===== config.mk =====
export PLATFORM = asap7
export DESIGN_NAME = nibble_serial_tx_flat
export DESIGN_NICKNAME = d
export VERILOG_FILES = /design/src/rtl/nibble_serial_tx_if.sv /design/src/rtl/nibble_serial_tx.sv /design/src/flat_wrapper.sv
export SDC_FILE = /design/constraint.sdc
export NUM_CORES = 1
export LEC_CHECK = 0
export ABC_AREA = 1
export BUFFER_PORTS_ARGS = -buffer_cell BUFx3_ASAP7_75t_R
export CORE_UTILIZATION = 60
export CORNER = BC
export DETAILED_ROUTE_END_ITERATION = 16
export PLACE_DENSITY = 0.81
export SLEW_MARGIN = 15
export SYNTH_ARGS = -nofsm -noshare
export SYNTH_HDL_FRONTEND = slang
export SYNTH_SLANG_ARGS = --single-unit

===== constraint.sdc =====
# times in ps, capacitances in fF
create_clock -name Clock -period 550 [get_ports Clock]
set_clock_uncertainty 20 [all_clocks]
set_input_delay 110 -clock Clock [delete_from_list [all_inputs] [get_ports Clock]]
set_output_delay 110 -clock Clock [all_outputs]
set_load 1 [all_outputs]

===== src/rtl/nibble_serial_tx_if.sv =====
// nibble_serial_tx_if
//   Bundles the parallel load handshake and the serial-side status lines of
//   the nibble serial transmitter.
//
//   Signals:
//     D       parallel data word, sampled by the transmitter on an accepted load
//     Load    load request (valid-style)
//     Ready   transmitter can accept a load this cycle
//     SerOut  serial line, idles high
//     Busy    a frame is in progress
//     Done    one-cycle pulse after a completed frame
//
//   Modports:
//     master  the side that supplies data and watches the line
//     slave   the transmitter itself
interface nibble_serial_tx_if #(
    parameter int unsigned DATA_W = 4
);
    logic [DATA_W-1:0] D;
    logic              Load;
    logic              Ready;
    logic              SerOut;
    logic              Busy;
    logic              Done;

    modport master (
        output D,
        output Load,
        input  Ready,
        input  SerOut,
        input  Busy,
        input  Done
    );

    modport slave (
        input  D,
        input  Load,
        output Ready,
        output SerOut,
        output Busy,
        output Done
    );
endinterface


===== src/rtl/nibble_serial_tx.sv =====
// nibble_serial_tx
//   Parallel-to-serial transmitter for the 4-bit register datapath. A word is
//   accepted on the Load/Ready handshake and sent on SerOut as a frame:
//   start bit (0), DATA_W data bits LSB first, optional even-parity bit,
//   stop bit (1). Every serial bit is held for BIT_CYCLES clock cycles.
//
//   Ports:
//     Clock   rising-edge clock
//     Resetn  asynchronous, active-low reset
//     tx      nibble_serial_tx_if.slave: D, Load in; Ready, SerOut, Busy,
//             Done out. All outputs come straight from flops.
//
//   Parameters:
//     DATA_W      data bits per frame (1..16)
//     PARITY_EN   1 inserts an even-parity bit after the data
//     BIT_CYCLES  clock cycles per serial bit (>= 1)
module nibble_serial_tx #(
    parameter int unsigned DATA_W     = 4,
    parameter int unsigned PARITY_EN  = 1,
    parameter int unsigned BIT_CYCLES = 4
) (
    input  logic                 Clock,
    input  logic                 Resetn,
    nibble_serial_tx_if.slave    tx
);

    localparam int unsigned CW = (BIT_CYCLES > 1) ? $clog2(BIT_CYCLES) : 1;
    localparam int unsigned BW = $clog2(DATA_W + 1);

    localparam logic [CW-1:0] CYC_LAST = CW'(BIT_CYCLES - 1);
    localparam logic [BW-1:0] BIT_LAST = BW'(DATA_W - 1);

    typedef enum logic [2:0] {
        IDLE,
        START,
        DATA,
        PARITY,
        STOP
    } state_t;

    state_t            state_q,  state_d;
    logic [DATA_W-1:0] shift_q,  shift_d;
    logic [CW-1:0]     cyc_q,    cyc_d;
    logic [BW-1:0]     bit_q,    bit_d;
    logic              par_q,    par_d;
    logic              ser_q,    ser_d;
    logic              ready_q,  ready_d;
    logic              busy_q,   busy_d;
    logic              done_q,   done_d;

    logic              bit_end;
    logic [DATA_W-1:0] shift_nxt;

    assign bit_end   = (cyc_q == CYC_LAST);
    assign shift_nxt = shift_q >> 1;

    // Next-state logic. SerOut is computed one cycle ahead so the line is
    // driven from a flop and changes exactly on the bit boundary.
    always_comb begin
        state_d = state_q;
        shift_d = shift_q;
        cyc_d   = cyc_q;
        bit_d   = bit_q;
        par_d   = par_q;
        ser_d   = ser_q;
        ready_d = ready_q;
        busy_d  = busy_q;
        done_d  = done_q;

        unique case (state_q)
            IDLE: begin
                done_d = 1'b0;
                if (tx.Load) begin
                    state_d = START;
                    shift_d = tx.D;
                    par_d   = 1'b0;
                    cyc_d   = '0;
                    bit_d   = '0;
                    ser_d   = 1'b0;
                    ready_d = 1'b0;
                    busy_d  = 1'b1;
                end
            end

            START: begin
                if (bit_end) begin
                    state_d = DATA;
                    cyc_d   = '0;
                    ser_d   = shift_q[0];
                end else begin
                    cyc_d = cyc_q + CW'(1);
                end
            end

            DATA: begin
                if (bit_end) begin
                    cyc_d   = '0;
                    par_d   = par_q ^ shift_q[0];
                    shift_d = shift_nxt;
                    if (bit_q == BIT_LAST) begin
                        bit_d = '0;
                        if (PARITY_EN != 0) begin
                            state_d = PARITY;
                            // Accumulator including the bit just finished.
                            ser_d   = par_q ^ shift_q[0];
                        end else begin
                            state_d = STOP;
                            ser_d   = 1'b1;
                        end
                    end else begin
                        bit_d = bit_q + BW'(1);
                        ser_d = shift_nxt[0];
                    end
                end else begin
                    cyc_d = cyc_q + CW'(1);
                end
            end

            PARITY: begin
                if (bit_end) begin
                    state_d = STOP;
                    cyc_d   = '0;
                    ser_d   = 1'b1;
                end else begin
                    cyc_d = cyc_q + CW'(1);
                end
            end

            STOP: begin
                if (bit_end) begin
                    state_d = IDLE;
                    cyc_d   = '0;
                    ready_d = 1'b1;
                    busy_d  = 1'b0;
                    done_d  = 1'b1;
                end else begin
                    cyc_d = cyc_q + CW'(1);
                end
            end

            default: begin
                state_d = IDLE;
                cyc_d   = '0;
                bit_d   = '0;
                ser_d   = 1'b1;
                ready_d = 1'b1;
                busy_d  = 1'b0;
                done_d  = 1'b0;
            end
        endcase
    end

    always_ff @(posedge Clock or negedge Resetn) begin
        if (!Resetn) begin
            state_q <= IDLE;
            shift_q <= '0;
            cyc_q   <= '0;
            bit_q   <= '0;
            par_q   <= 1'b0;
            ser_q   <= 1'b1;
            ready_q <= 1'b1;
            busy_q  <= 1'b0;
            done_q  <= 1'b0;
        end else begin
            state_q <= state_d;
            shift_q <= shift_d;
            cyc_q   <= cyc_d;
            bit_q   <= bit_d;
            par_q   <= par_d;
            ser_q   <= ser_d;
            ready_q <= ready_d;
            busy_q  <= busy_d;
            done_q  <= done_d;
        end
    end

    assign tx.SerOut = ser_q;
    assign tx.Ready  = ready_q;
    assign tx.Busy   = busy_q;
    assign tx.Done   = done_q;

endmodule


===== src/flat_wrapper.sv =====
// flat-port wrapper written by rule: the top's interface ports become plain ports
module nibble_serial_tx_flat 
#(
    parameter int unsigned DATA_W     = 4,
    parameter int unsigned PARITY_EN  = 1,
    parameter int unsigned BIT_CYCLES = 4
)
  (Clock, Resetn, tx_D, tx_Load, tx_Ready, tx_SerOut, tx_Busy, tx_Done);
  nibble_serial_tx_if #(.DATA_W(DATA_W)) tx_i ();
  input  logic Clock;
  input  logic Resetn;
  input wire logic [$bits(tx_i.D)-1:0] tx_D;
  input wire logic [$bits(tx_i.Load)-1:0] tx_Load;
  output wire logic [$bits(tx_i.Ready)-1:0] tx_Ready;
  output wire logic [$bits(tx_i.SerOut)-1:0] tx_SerOut;
  output wire logic [$bits(tx_i.Busy)-1:0] tx_Busy;
  output wire logic [$bits(tx_i.Done)-1:0] tx_Done;
  assign tx_i.D = tx_D;
  assign tx_i.Load = tx_Load;
  assign tx_Ready = tx_i.Ready;
  assign tx_SerOut = tx_i.SerOut;
  assign tx_Busy = tx_i.Busy;
  assign tx_Done = tx_i.Done;
  nibble_serial_tx #(.DATA_W(DATA_W), .PARITY_EN(PARITY_EN), .BIT_CYCLES(BIT_CYCLES)) u_core (.Clock(Clock), .Resetn(Resetn), .tx(tx_i));
endmodule

Yosys cells after proc, flatten, opt, wreduce, memory -nomap -nowiden
Cells that the tools add are included.
Widths: inputs -> output; s select.
{ "word_totals": {"inputBits": 7, "wordCells": 68, "out_inout_bits": 4, "ff_bits": 17} }
{ "classes": {"n_eq_ne": 12, "n_reduce_logical": 11, "bitwise": 4, "muxes": 30, "add_sub_neg": 2} }
{ "ops": {"columns": ["operator", "n"], "rows": [
  ["$mux 3", 9],
  ["$pmux 3 s5", 1],
  ["$ne 2x1->1 const B", 5],
  ["$eq 3x2->1 const B", 3],
  ["$pmux 3 s3", 1],
  ["$reduce_and 3->1", 3],
  ["$mux 1", 8],
  ["$mux 4", 2],
  ["$pmux 4 s2", 1],
  ["$pmux 1 s3", 2],
  ["$reduce_and 6->1", 1],
  ["$reduce_or 3->1", 2],
  ["$pmux 1 s5", 1],
  ["$reduce_and 5->1", 1],
  ["$mux 2", 2],
  ["$pmux 1 s2", 2],
  ["$pmux 2 s2", 1],
  ["$reduce_or 4->1", 1],
  ["$add 3x1->3 const B", 1],
  ["$eq 3x1->1 const B", 1],
  ["$eq 3x3->1 const B", 1],
  ["$logic_not 3->1", 1],
  ["$not 1->1", 3],
  ["$add 2x1->2 const B", 1],
  ["5 further kinds", 5]
]} }

Depth between registers and ports, before layout
Gate-level depths: netlist (run 1).
{ "depth": {"ltp_word": 4, "depth_mapped": 8, "depth_no_buf": 6} }

Worst setup path before layout (run 1)
OpenSTA, ideal clock, no wires.
{ "synth_timing": {"path_type": "in2reg", "from": "in tx_Load", "to": "reg u_core.par_q", "t_arrival_ps": 176.0, "setup_slack_ps": 339.1, "t_required_ps": 515.0, "path_stages": 5, "cell_sequence": "INVx1 > NAND2x2 > NAND2x2 > OAI21x1 > NAND2x2"} }
{ "synth_between": {"elab_chain_len": 2} }
{ "synth_rtl": {"columns": ["item", "line_no", "text"], "rows": [
  ["start, declared", "flat_wrapper.sv:13", "input wire logic [$bits(tx_i.Load)-1:0] tx_Load;"],
  ["$ne 2x2->1 (no source line)", null, null],
  ["$reduce_and 3->1 (no source line)", null, null],
  ["end signal, assigned", "nibble_serial_tx.sv:169", "par_q <= par_d;"],
  ["end, declared", "nibble_serial_tx.sv:45", "logic par_q, par_d;"]
]} }
Every way passes these cells.
A chain may end at the register's enable or synchronous reset.

Final worst setup path (run 1)
{ "layout_timing": {"from": "reg u_core.state_q[1]", "to": "reg u_core.par_q"} }
{ "layout_between": {"elab_chain_len": 3, "elab_cells_between_ends": 7} }
{ "layout_rtl": {"columns": ["item", "line_no", "text"], "rows": [
  ["start, declared", "nibble_serial_tx.sv:41", "state_t state_q, state_d;"],
  ["start signal, assigned", "nibble_serial_tx.sv:165", "state_q <= state_d;"],
  ["$eq 3x2->1 or $logic_not 3->1 (tied branches)", "nibble_serial_tx.sv:70", "unique case (state_q)"],
  ["$ne 2x1->1 (no source line) (tied with other cells)", null, null],
  ["$reduce_and 3->1 (no source line)", null, null]
]} }
Parallel ways exist; a longest one is shown, timed or not.

==> results of run 1 <==
layer usage:
layer	part of all wire, %	wire length, um	up-vias
M1	-	-	450
M3	52	140	46
M7	0	0	-
M6	0	0	0
M4	7.1	19	9
M2	38	103	603
M5	2.2	6	0
layout by cell type (no fill, tap or decap), types with 3 or more instances in the layout:
cell type and instances:
AND2x2_ASAP7_75t_R 3, AO21x1_ASAP7_75t_R 5, AOI21x1_ASAP7_75t_R 8, BUFx2_ASAP7_75t_R 4, BUFx3_ASAP7_75t_R 10, DFFASRHQNx1_ASAP7_75t_R 17
INVx1_ASAP7_75t_R 19, NAND2x1_ASAP7_75t_R 22, NAND2x2_ASAP7_75t_R 9, NAND3x1_ASAP7_75t_R 5, NOR2x1_ASAP7_75t_R 12, NOR3x1_ASAP7_75t_R 3
OAI21x1_ASAP7_75t_R 13, TIEHIx1_ASAP7_75t_R 17
critical path, stage by stage, from the launching register on:
cell                     delay [ps]
DFFASRHQNx1_ASAP7_75t_R          76
INVx6_ASAP7_75t_R                16
NAND3x1_ASAP7_75t_R              47
NOR2x1_ASAP7_75t_R               20
NOR3x1_ASAP7_75t_R               27
NAND2x1_ASAP7_75t_R              16
NAND2x2_ASAP7_75t_R               9
sequential cells by signal (all words and copies together) (netlist names), 2 cells and up:
register,cells
u_core.cyc_q,2
u_core.shift_q,4
u_core.bit_q,3
u_core.state_q,3
worst paths after layout:
check                           cells past startpoint              start  slack (ps)               to
worst max-delay path                                6  u_core.state_q[1]         301     u_core.par_q
worst min-delay path                                1     u_core.tx.Busy          19   u_core.tx.Busy
worst max register to register                      6  u_core.state_q[1]         301     u_core.par_q
worst min register to register                      1     u_core.tx.Busy          19   u_core.tx.Busy
max in group asynchronous                           1             Resetn         429  u_core.tx.Ready
min in group asynchronous                           1             Resetn          55  u_core.bit_q[1]
cells by family (layout without fill, tap and decap cells):
| logic type | after synthesis | in the layout |
|---|---|---|
| simple gates | 59 | 59 |
| compound gates | 29 | 29 |
| buf+inv | 25 | 35 |
| flops | 17 | 17 |
| xor+xnor | 3 | 3 |
| other cells | 1 | 17 |
per-stage QoR:
step / cells / total power [mW] / utilization [%]
finish: 200 / 0.370 / 70.8
global route: 200 / 0.386 / 70.8
CTS: 200 / 0.372 / 70.8
detailed placement: 196 / 0.349 / 69.8
global placement: 196 / 0.345 / 69.8
floorplan: 150 / 0.335 / -
final cells by class:
| type | count | area, um2 |
|---|---|---|
| Tap cell | 40 | 1.17 |
| Fill cell | 163 | 8.69 |
| Tie cell | 17 | 0.744 |
| Multi-Input combinational cell | 91 | 10.5 |
| Timing Repair Buffer | 10 | 0.875 |
| Sequential cell | 17 | 6.44 |
| Clock buffer | 4 | 0.292 |
| Inverter | 21 | 1.02 |
power by group:
group          switching [mW]  internal [mW]  total (mW)
Clock                  0.0141        0.00972      0.0238
Sequential             0.0301         0.0711       0.101
Combinational           0.153         0.0921       0.245
Total                   0.197          0.173       0.370
==> results.toml, run 1 <==
[timing]
final-max-slew-violation-count = 0
period_share_pct = 45.4
setup_repair_after_global_routing_missed_its_margin = "false"
tightest_slew_ps = 99.1
final.hold.worst_slack_ps = 19.3
setup_viol_count_final = 0
fin_setup_tns_ps = 0
maxSlewHeadroom_pct = 69.0
final_period_minus_worst_setup_slack_ps = 249
maxClockFrequency_mhz = 4010
worst_slack_setup_final_ps = 301
report.final.hold_viol_count = 0

[logic_synthesis]
synth-seq-cells = 17
synth_warn = 1
yosysMostFrequentCell = "NAND2x1_ASAP7_75t_R"
yosys.area_share.adder_pct = 0
synth_compound_gate_area_share_pct = 17.3
synth_cell_types = 25
synth_common_cells = "NAND2x1_ASAP7_75t_R (22), INVx1_ASAP7_75t_R (19), DFFASRHQNx1_ASAP7_75t_R (17)"
main_combinational_cell_family_by_area_after_synthesis = "simple AND/OR/NAND/NOR gates"
netlist.top_cell.by_area = "DFFASRHQNx1_ASAP7_75t_R"
synth-seq-area-share_pct = 34.5
synth_cells = 134
synthSimpleGateAreaFrac_pct = 36.5
mappedNetlistArea_um2 = 18.7
yosys_top_cell_area_share_pct = 34.5
synth_ff_type = "DFFASRHQNx1_ASAP7_75t_R"
synth-async-reset-ratio_pct = 100
yosys.area_share.xor_xnor_pct = 2.58
syn_avg_cell_area_um2 = 0.139
yosys-top-cells-area = "DFFASRHQNx1_ASAP7_75t_R (35%), NAND2x1_ASAP7_75t_R (10%), OAI21x1_ASAP7_75t_R (8.1%)"

[clock_network]
htree_levels = 1
cts.hold.buffers_added = 0
clock_sink_count = 17
clock_tree_from_tritoncts = "done"
clk_latency_ps = 33
cts_root_buffer = "BUFx2_ASAP7_75t_R"
clk_pin_slew_worst_paths_ps = 20
max-clock-path-buffers = 2
number_of_cts_inserted_buffers = 3
cts.repair.resized = 0
postCtsSetupBuffers = 0

[routing]
drt-initial-drc-count = 35
via_count = 1108
ant_nets = 0
drt-vias-per-instance = 5.54
detailedRoute.firstPassIterationCount = 2
totalWireLength_um = 269
drc_violations_left = 0
wl_per_cell_um = 1.35

[grt]
grt-ovfl-total = 0
grt_pass1_wl_um = 477
gr-usage-m3_pct = 13.1
grt.busiest_layer = "M2"
grt_max_degree = 18
grt_util_m4_pct = 2.00
grtUsagem2_pct = 14.0
grt.total_usage_pct = 6.42
grt_pass1_vias = 1080

[finish]
flow.area_growth_from_synthesis_pct = 12.8
final_nets = 168
layout-drive-gt1-share_pct = 23.1
stdcell_area_um2 = 21.1
antenna_cells = 0

[die]
io_pins = 11
die_width_um = 7.58
floorplan.initialDensity_pct = 62.7
rows = 20
die_h_um = 7.58
design.die.area_um2 = 57.4
core_area_um2 = 29.7

[critical_path]
maximum_fanout_count_along_the_critical_path = 12
critical_path_at_ps = 250
start_kind = "flip-flop"
worst-setup-path-type = "flip-flop to flip-flop"
worst_ep_required_time_ps = 550
crit_path_end_kind = "flip-flop"

[outcome]
outcome = "finished, final reports clean"

[pwr]
ir_worst_vdd_mv = 9.47
power_leakage_nw = 10.3
power_density_nw_per_um2 = 17600

[hold_path]
worst_hold_path_type = "flip-flop to flip-flop"

[placed_design]
place.port_buffers = 10
placement.setup.worst_slack_ps = 306
place_hpwl_um = 224
place_congestion = 0.482
postPlaceCellArea_um2 = 20.8

[job]
cap_violations = 0
Note: power is estimated with default switching activity, not from simulation.
==> run 2: changes to the inputs <==
ABC_AREA = 0   (was 1)
CORE_UTILIZATION = 58   (was 60)
PLACE_DENSITY = 0.8   (was 0.81)
clock period = 230 ps   (was 550 ps; I/O delays follow)
==> run 2 against run 1 <==
Sequential power is 110% higher. Via count is 6.3% lower. Critical endpoint is now u_core.shift_q[0]. Hold slack worse by 17 ps. Core utilization is 1.6 points higher.
==> results.toml, run 2 <==
[pwr]
power_density_nw_per_um2 = 32900
power_leakage_nw = 8.46
ir_worst_vdd_mv = 11.3

[routing]
wl_per_cell_um = 1.34
ant_nets = 0
drt-vias-per-instance = 5.90
drc_violations_left = 0
detailedRoute.firstPassIterationCount = 4
via_count = 1038
totalWireLength_um = 235
drt-initial-drc-count = 63

[finish]
layout.cells.most_common_list = "INVx1_ASAP7_75t_R (21), DFFASRHQNx1_ASAP7_75t_R (17), TIEHIx1_ASAP7_75t_R (17), BUFx3_ASAP7_75t_R (12)"
regMostFlops = "u_core.shift_q"
register_area_um2 = 6.44
final_nets = 148
flow.area_growth_from_synthesis_pct = 18.5
largest_reg_flops = 4
antenna_cells = 0
fillCellCount = 140
top_regs = "u_core.shift_q (4), u_core.bit_q (3), u_core.state_q (3)"
multi_input_area_um2 = 7.09
stdcell_area_um2 = 17.7
mostFrequentLayoutCell = "INVx1_ASAP7_75t_R"
layout-drive-gt1-share_pct = 25.0

[grt]
grt-ovfl-total = 0
grt_pass1_wl_um = 429
grt_max_degree = 20
grt.total_usage_pct = 6.63
grt_pass1_vias = 990

[clock_network]
htree_levels = 1
cts.repair.resized = 0
clock_tree_from_tritoncts = "done"
clk_latency_ps = 32
postCtsSetupBuffers = 0
max-clock-path-buffers = 2
clock_sink_count = 17
cts_root_buffer = "BUFx2_ASAP7_75t_R"
clk_pin_slew_worst_paths_ps = 21
number_of_cts_inserted_buffers = 3

[hold_path]
worst_hold_path_type = "input pin to async pin"

[timing]
final.hold.worst_slack_ps = 2.80
period_share_pct = 82.9
fin_setup_tns_ps = 0
report.final.hold_viol_count = 0
tightest_slew_ps = 53.0
maxSlewHeadroom_pct = 83.4
maxClockFrequency_mhz = 5250
final-max-slew-violation-count = 0
final_period_minus_worst_setup_slack_ps = 191
setup_viol_count_final = 0
setup_repair_after_global_routing_missed_its_margin = "false"

[critical_path]
worst-setup-path-type = "flip-flop to flip-flop"
start_kind = "flip-flop"
worst_ep_required_time_ps = 229
maximum_fanout_count_along_the_critical_path = 9
crit_path_end_kind = "flip-flop"
critical_path_at_ps = 190

[logic_synthesis]
synth_cells = 111
yosysMostFrequentCell = "INVx1_ASAP7_75t_R"
mappedNetlistArea_um2 = 14.9
synth-async-reset-ratio_pct = 100
syn_avg_cell_area_um2 = 0.134
synth_warn = 1
synth-seq-area-share_pct = 43.2
yosys_top_cell_area_share_pct = 43.2
synth-seq-cells = 17
synth_cell_types = 29
netlist.top_cell.by_area = "DFFASRHQNx1_ASAP7_75t_R"
synth_ff_type = "DFFASRHQNx1_ASAP7_75t_R"
synth_common_cells = "INVx1_ASAP7_75t_R (21), DFFASRHQNx1_ASAP7_75t_R (17), AO21x1_ASAP7_75t_R (8), OR3x1_ASAP7_75t_R (8)"
yosys-top-cells-area = "DFFASRHQNx1_ASAP7_75t_R (43%), INVx1_ASAP7_75t_R (6.2%), AO21x1_ASAP7_75t_R (4.7%)"

[die]
core_area_um2 = 24.4
die_h_um = 7.07
rows = 18
design.die.area_um2 = 50.0
floorplan.initialDensity_pct = 61.1
die_width_um = 7.07
io_pins = 11

[placed_design]
place_hpwl_um = 184
postPlaceCellArea_um2 = 17.3
place_congestion = 0.498
place.port_buffers = 10

[job]
cap_violations = 0

[outcome]
outcome = "finished, final reports clean"
==> run 2: cell count changes after synthesis, moves of 3 or more <==
cell and delta:
NAND2x2_ASAP7_75t_R -8, NAND3x1_ASAP7_75t_R -5, OR3x1_ASAP7_75t_R +8, AND3x1_ASAP7_75t_R +6, AO32x1_ASAP7_75t_R +3, NAND2x1_ASAP7_75t_R -17
NOR3x1_ASAP7_75t_R -3, OA211x2_ASAP7_75t_R +5, NOR2x1_ASAP7_75t_R -9, OAI21x1_ASAP7_75t_R -9, AO21x1_ASAP7_75t_R +3
==> run 2: cell families (layout without fill, tap and decap cells) <==
family	count (synthesis)	count (layout)	synth area share [%]
and+or+nand+nor	32	32	19.8
buffers and inverters	25	38	8.90
other	1	17	0.294
DFF	17	17	43.2
xor gates and xnor gates	2	2	2.15
AOI/OAI and AO/OA	34	34	25.6
==> run 2: per-stage QoR <==
step / instances / power, mW / util [%] / setup slack, ps
2_1_floorplan: 127 / 0.492 / - / 52.6
3_3_place_gp: 171 / 0.520 / 70.8 / 45.9
3_5_place_dp: 171 / 0.525 / 70.8 / 44.6
4_1_cts: 176 / 0.581 / 72.3 / 40.7
5_1_grt: 176 / 0.605 / 72.3 / 34.9
6_report: 176 / 0.580 / 72.3 / 39.4
==> run 2: path summary, 6_finish.rpt <==
check                                    endpoint  depth (start not counted)  slack (ps)              start
worst max-delay path            u_core.shift_q[0]                          4          39  u_core.state_q[0]
worst min-delay path              u_core.cyc_q[1]                          2           3             Resetn
worst max register to register  u_core.shift_q[0]                          4          39  u_core.state_q[0]
worst min register to register  u_core.shift_q[2]                          1          20  u_core.shift_q[2]
max in group asynchronous         u_core.tx.Ready                          2         162             Resetn
min in group Clock              u_core.shift_q[3]                          3          12            tx_D[3]
==> run 2: final cells by class <==
cell class,count,area share [%]
multi-input combinational,68,40.1
clock buffer,4,1.65
tie,17,4.21
sequential,17,36.5
tap,36,5.95
timing repair buffer,13,6.36
inverter,21,5.20
==> run 2: where the power goes <==
part / internal (mW) / total (mW) / switching [mW]
Combinational: 0.156 / 0.307 / 0.150
Clock: 0.0232 / 0.0570 / 0.0338
Sequential: 0.159 / 0.216 / 0.0568
==> run 2: what timing repair did <==
action / CTS / global route
setup endpoints to repair: 0 / 0
hold buffers: 1 / 0
endpoints found under the hold margin: 17 / 0
==> run 2: worst max-delay path, cell delays in order (launching register included) <==
cell and delay, ps:
DFFASRHQNx1_ASAP7_75t_R 61, NAND2x2_ASAP7_75t_R 26, NOR2x1_ASAP7_75t_R 27, OA211x2_ASAP7_75t_R 32, AOI21x1_ASAP7_75t_R 9
==> run 2: layer usage <==
layer | track usage (%) | wire [um] | vias up
M7 | 0 | 0 | -
M6 | 0 | 0 | 0
M5 | 3.07 | 10 | 0
M4 | 1.92 | 14 | 10
M3 | 12.1 | 115 | 42
M2 | 15.7 | 94 | 568
M1 | - | - | 418
==> run 3: changes to the inputs <==
ABC_AREA = 1   (was 0)
CORE_UTILIZATION = 54   (was 58)
PLACE_DENSITY = 0.78   (was 0.8)
clock period = 155 ps   (was 230 ps; I/O delays follow)
==> run 3 against run 2 <==
The run now ends with negative setup slack unresolved. Critical path depth increased by 3. Die area rose by 24%. Sequential share of layout area fell by 10 points. Critical path type unchanged.
==> results.toml, run 3 (synthesis gave the netlist of run 1 again) <==
[placed_design]
place.port_buffers = 10
place_hpwl_um = 262
dp.cells = 225
placement.setup.worst_slack_ps = -23.3
place_congestion = 0.491

[clock_network]
cts_root_buffer = "BUFx2_ASAP7_75t_R"
max-clock-path-buffers = 2
clock_tree_from_tritoncts = "done"
clk_latency_ps = 33
htree_levels = 1
clock_sink_count = 17
number_of_cts_inserted_buffers = 3
clk_pin_slew_worst_paths_ps = 23

[grt]
grt_pass1_vias = 1269
grt_pass1_wl_um = 554
grt.busiest_layer = "M3"
grtUsagem2_pct = 15.4
grt-ovfl-total = 0
grt_util_m4_pct = 1.53
gr-usage-m3_pct = 15.7
grt.total_usage_pct = 7.27
grt_max_degree = 18

[critical_path]
regToRegEndpoint = "u_core.shift_q[3]"
r2r_slack_ps = -27
worst-setup-path-type = "flip-flop to flip-flop"
start_kind = "flip-flop"
crit_path_end_kind = "flip-flop"
crit_chain = "BUFx6f > INVx6 > BUFx3 > NOR3x2 > NOR3x2 > BUFx3 > OAI21x1"
reg2regPathDepth = 7
critical_path.n_buffers_inverters = 4
r2r-start = "u_core.state_q[1]"
worst_ep_required_time_ps = 156
maximum_fanout_count_along_the_critical_path = 5
crit_path_top_delay_cell = "DFFASRHQNx1_ASAP7_75t_R"
critical_path_at_ps = 183
cp_slowest_stage_delay_ps = 45
critPathTopFamily = "buffers and inverters"

[die]
io_pins = 11
die_width_um = 7.88
design.die.area_um2 = 62.1
die_h_um = 7.88
rows = 21
floorplan.initialDensity_pct = 56.4
core_area_um2 = 33.1

[finish]
post_layout_nonfiller_instances = 234
final_nets = 200
postLayoutCoreUtil_pct = 74.1
layout-drive-gt1-share_pct = 39.1
flow.area_growth_from_synthesis_pct = 31.3
largest_reg_flops = 4
mostFrequentLayoutCell = "BUFx3_ASAP7_75t_R"
antenna_cells = 0
top_regs = "u_core.shift_q (4), u_core.bit_q (3), u_core.state_q (3)"
layout.cells.most_common_list = "BUFx3_ASAP7_75t_R (35), NAND2x1_ASAP7_75t_R (20), INVx1_ASAP7_75t_R (18), DFFASRHQNx1_ASAP7_75t_R (17), TIEHIx1_ASAP7_75t_R (17)"
regMostFlops = "u_core.shift_q"

[routing]
via_count = 1243
drc_violations_left = 0
totalWireLength_um = 313
drt-initial-drc-count = 3
detailedRoute.firstPassIterationCount = 2
ant_nets = 0
drt-vias-per-instance = 5.31
wl_per_cell_um = 1.34

[pwr]
ir_worst_vdd_mv = 39.2
power_density_nw_per_um2 = 64900
power_leakage_nw = 13.9
total_power_mw = 1.59

[hold_path]
worstHoldPathCells = 5
min-delay-start = "tx_D[0]"
worst_hold_path_type = "input pin to flip-flop"
holdPathEnd = "u_core.shift_q[0]"

[timing]
final-max-slew-violation-count = 0
final_period_minus_worst_setup_slack_ps = 182
worst_slack_setup_final_ps = -26.6
report.final.hold_viol_count = 0
final.hold.worst_slack_ps = 2.78
period_share_pct = 117
tightest_slew_ps = 57.6
setup_viol_count_final = 17
maxClockFrequency_mhz = 5510
setup_repair_after_global_routing_missed_its_margin = "true"
maxSlewHeadroom_pct = 82.0

[job]
cap_violations = 0

[outcome]
outcome = "finished, violations left"
violated_checks = "negative setup slack"
==> run 3: cell type report <==
class / instances / area, um2
multi-input cells: 91 / 10.9
tie cells: 17 / 0.744
flip-flops and latches: 17 / 6.44
fillers: 181 / 8.57
well taps: 42 / 1.22
clock buffers: 4 / 0.292
inverters: 21 / 1.04
repair buffers: 42 / 3.86
==> run 3: timing repair <==
action,CTS,global route
hold endpoints to repair,18,0
endpoints found under the setup margin,18,21
hold buffers,3,0
setup buffers,1,1
gates resized for setup,4,1
pin swaps,5,5
==> run 3: through the flow <==
step / instance area, um2 / setup TNS, ps
floorplan: 19.5 / -423
global placement: 23.6 / -258
detailed placement: 23.6 / -281
CTS: 24.3 / -301
global route: 24.5 / -382
finish: 24.5 / -301
==> run 3: how the worst max path moves through the flow <==
stage | startpoint | endpoint | slack [ps] | depth (start not counted)
floorplan | u_core.state_q[2] | u_core.par_q | -33 | 7
global placement | u_core.state_q[0] | u_core.par_q | -21 | 7
detailed placement | u_core.state_q[0] | u_core.par_q | -23 | 7
CTS | u_core.state_q[2] | u_core.shift_q[3] | -25 | 6
global route | u_core.state_q[2] | u_core.shift_q[1] | -30 | 7
finish | u_core.state_q[1] | u_core.shift_q[3] | -27 | 7
==> run 3: worst min-delay path: cells and delay by family <==
family / cells / cell delay, ps
AOI/OAI and AO/OA: 1 / 6
and+or+nand+nor: 3 / 23
buffers and inverters: 1 / 10
==> run 3: report_power, final <==
part	leakage [nW]	switching [mW]	internal [mW]
combinational	11.9	0.674	0.526
clock	0.174	0.0536	0.0345
sequential	1.87	0.0487	0.252
==> run 3: layer usage <==
layer,wire length [um],part of all wire (%),vias up
M4,13,4.2,10
M5,10,3.2,0
M1,-,-,513
M7,0,0,-
M3,168,54,43
M2,121,39,677
M6,0,0,0
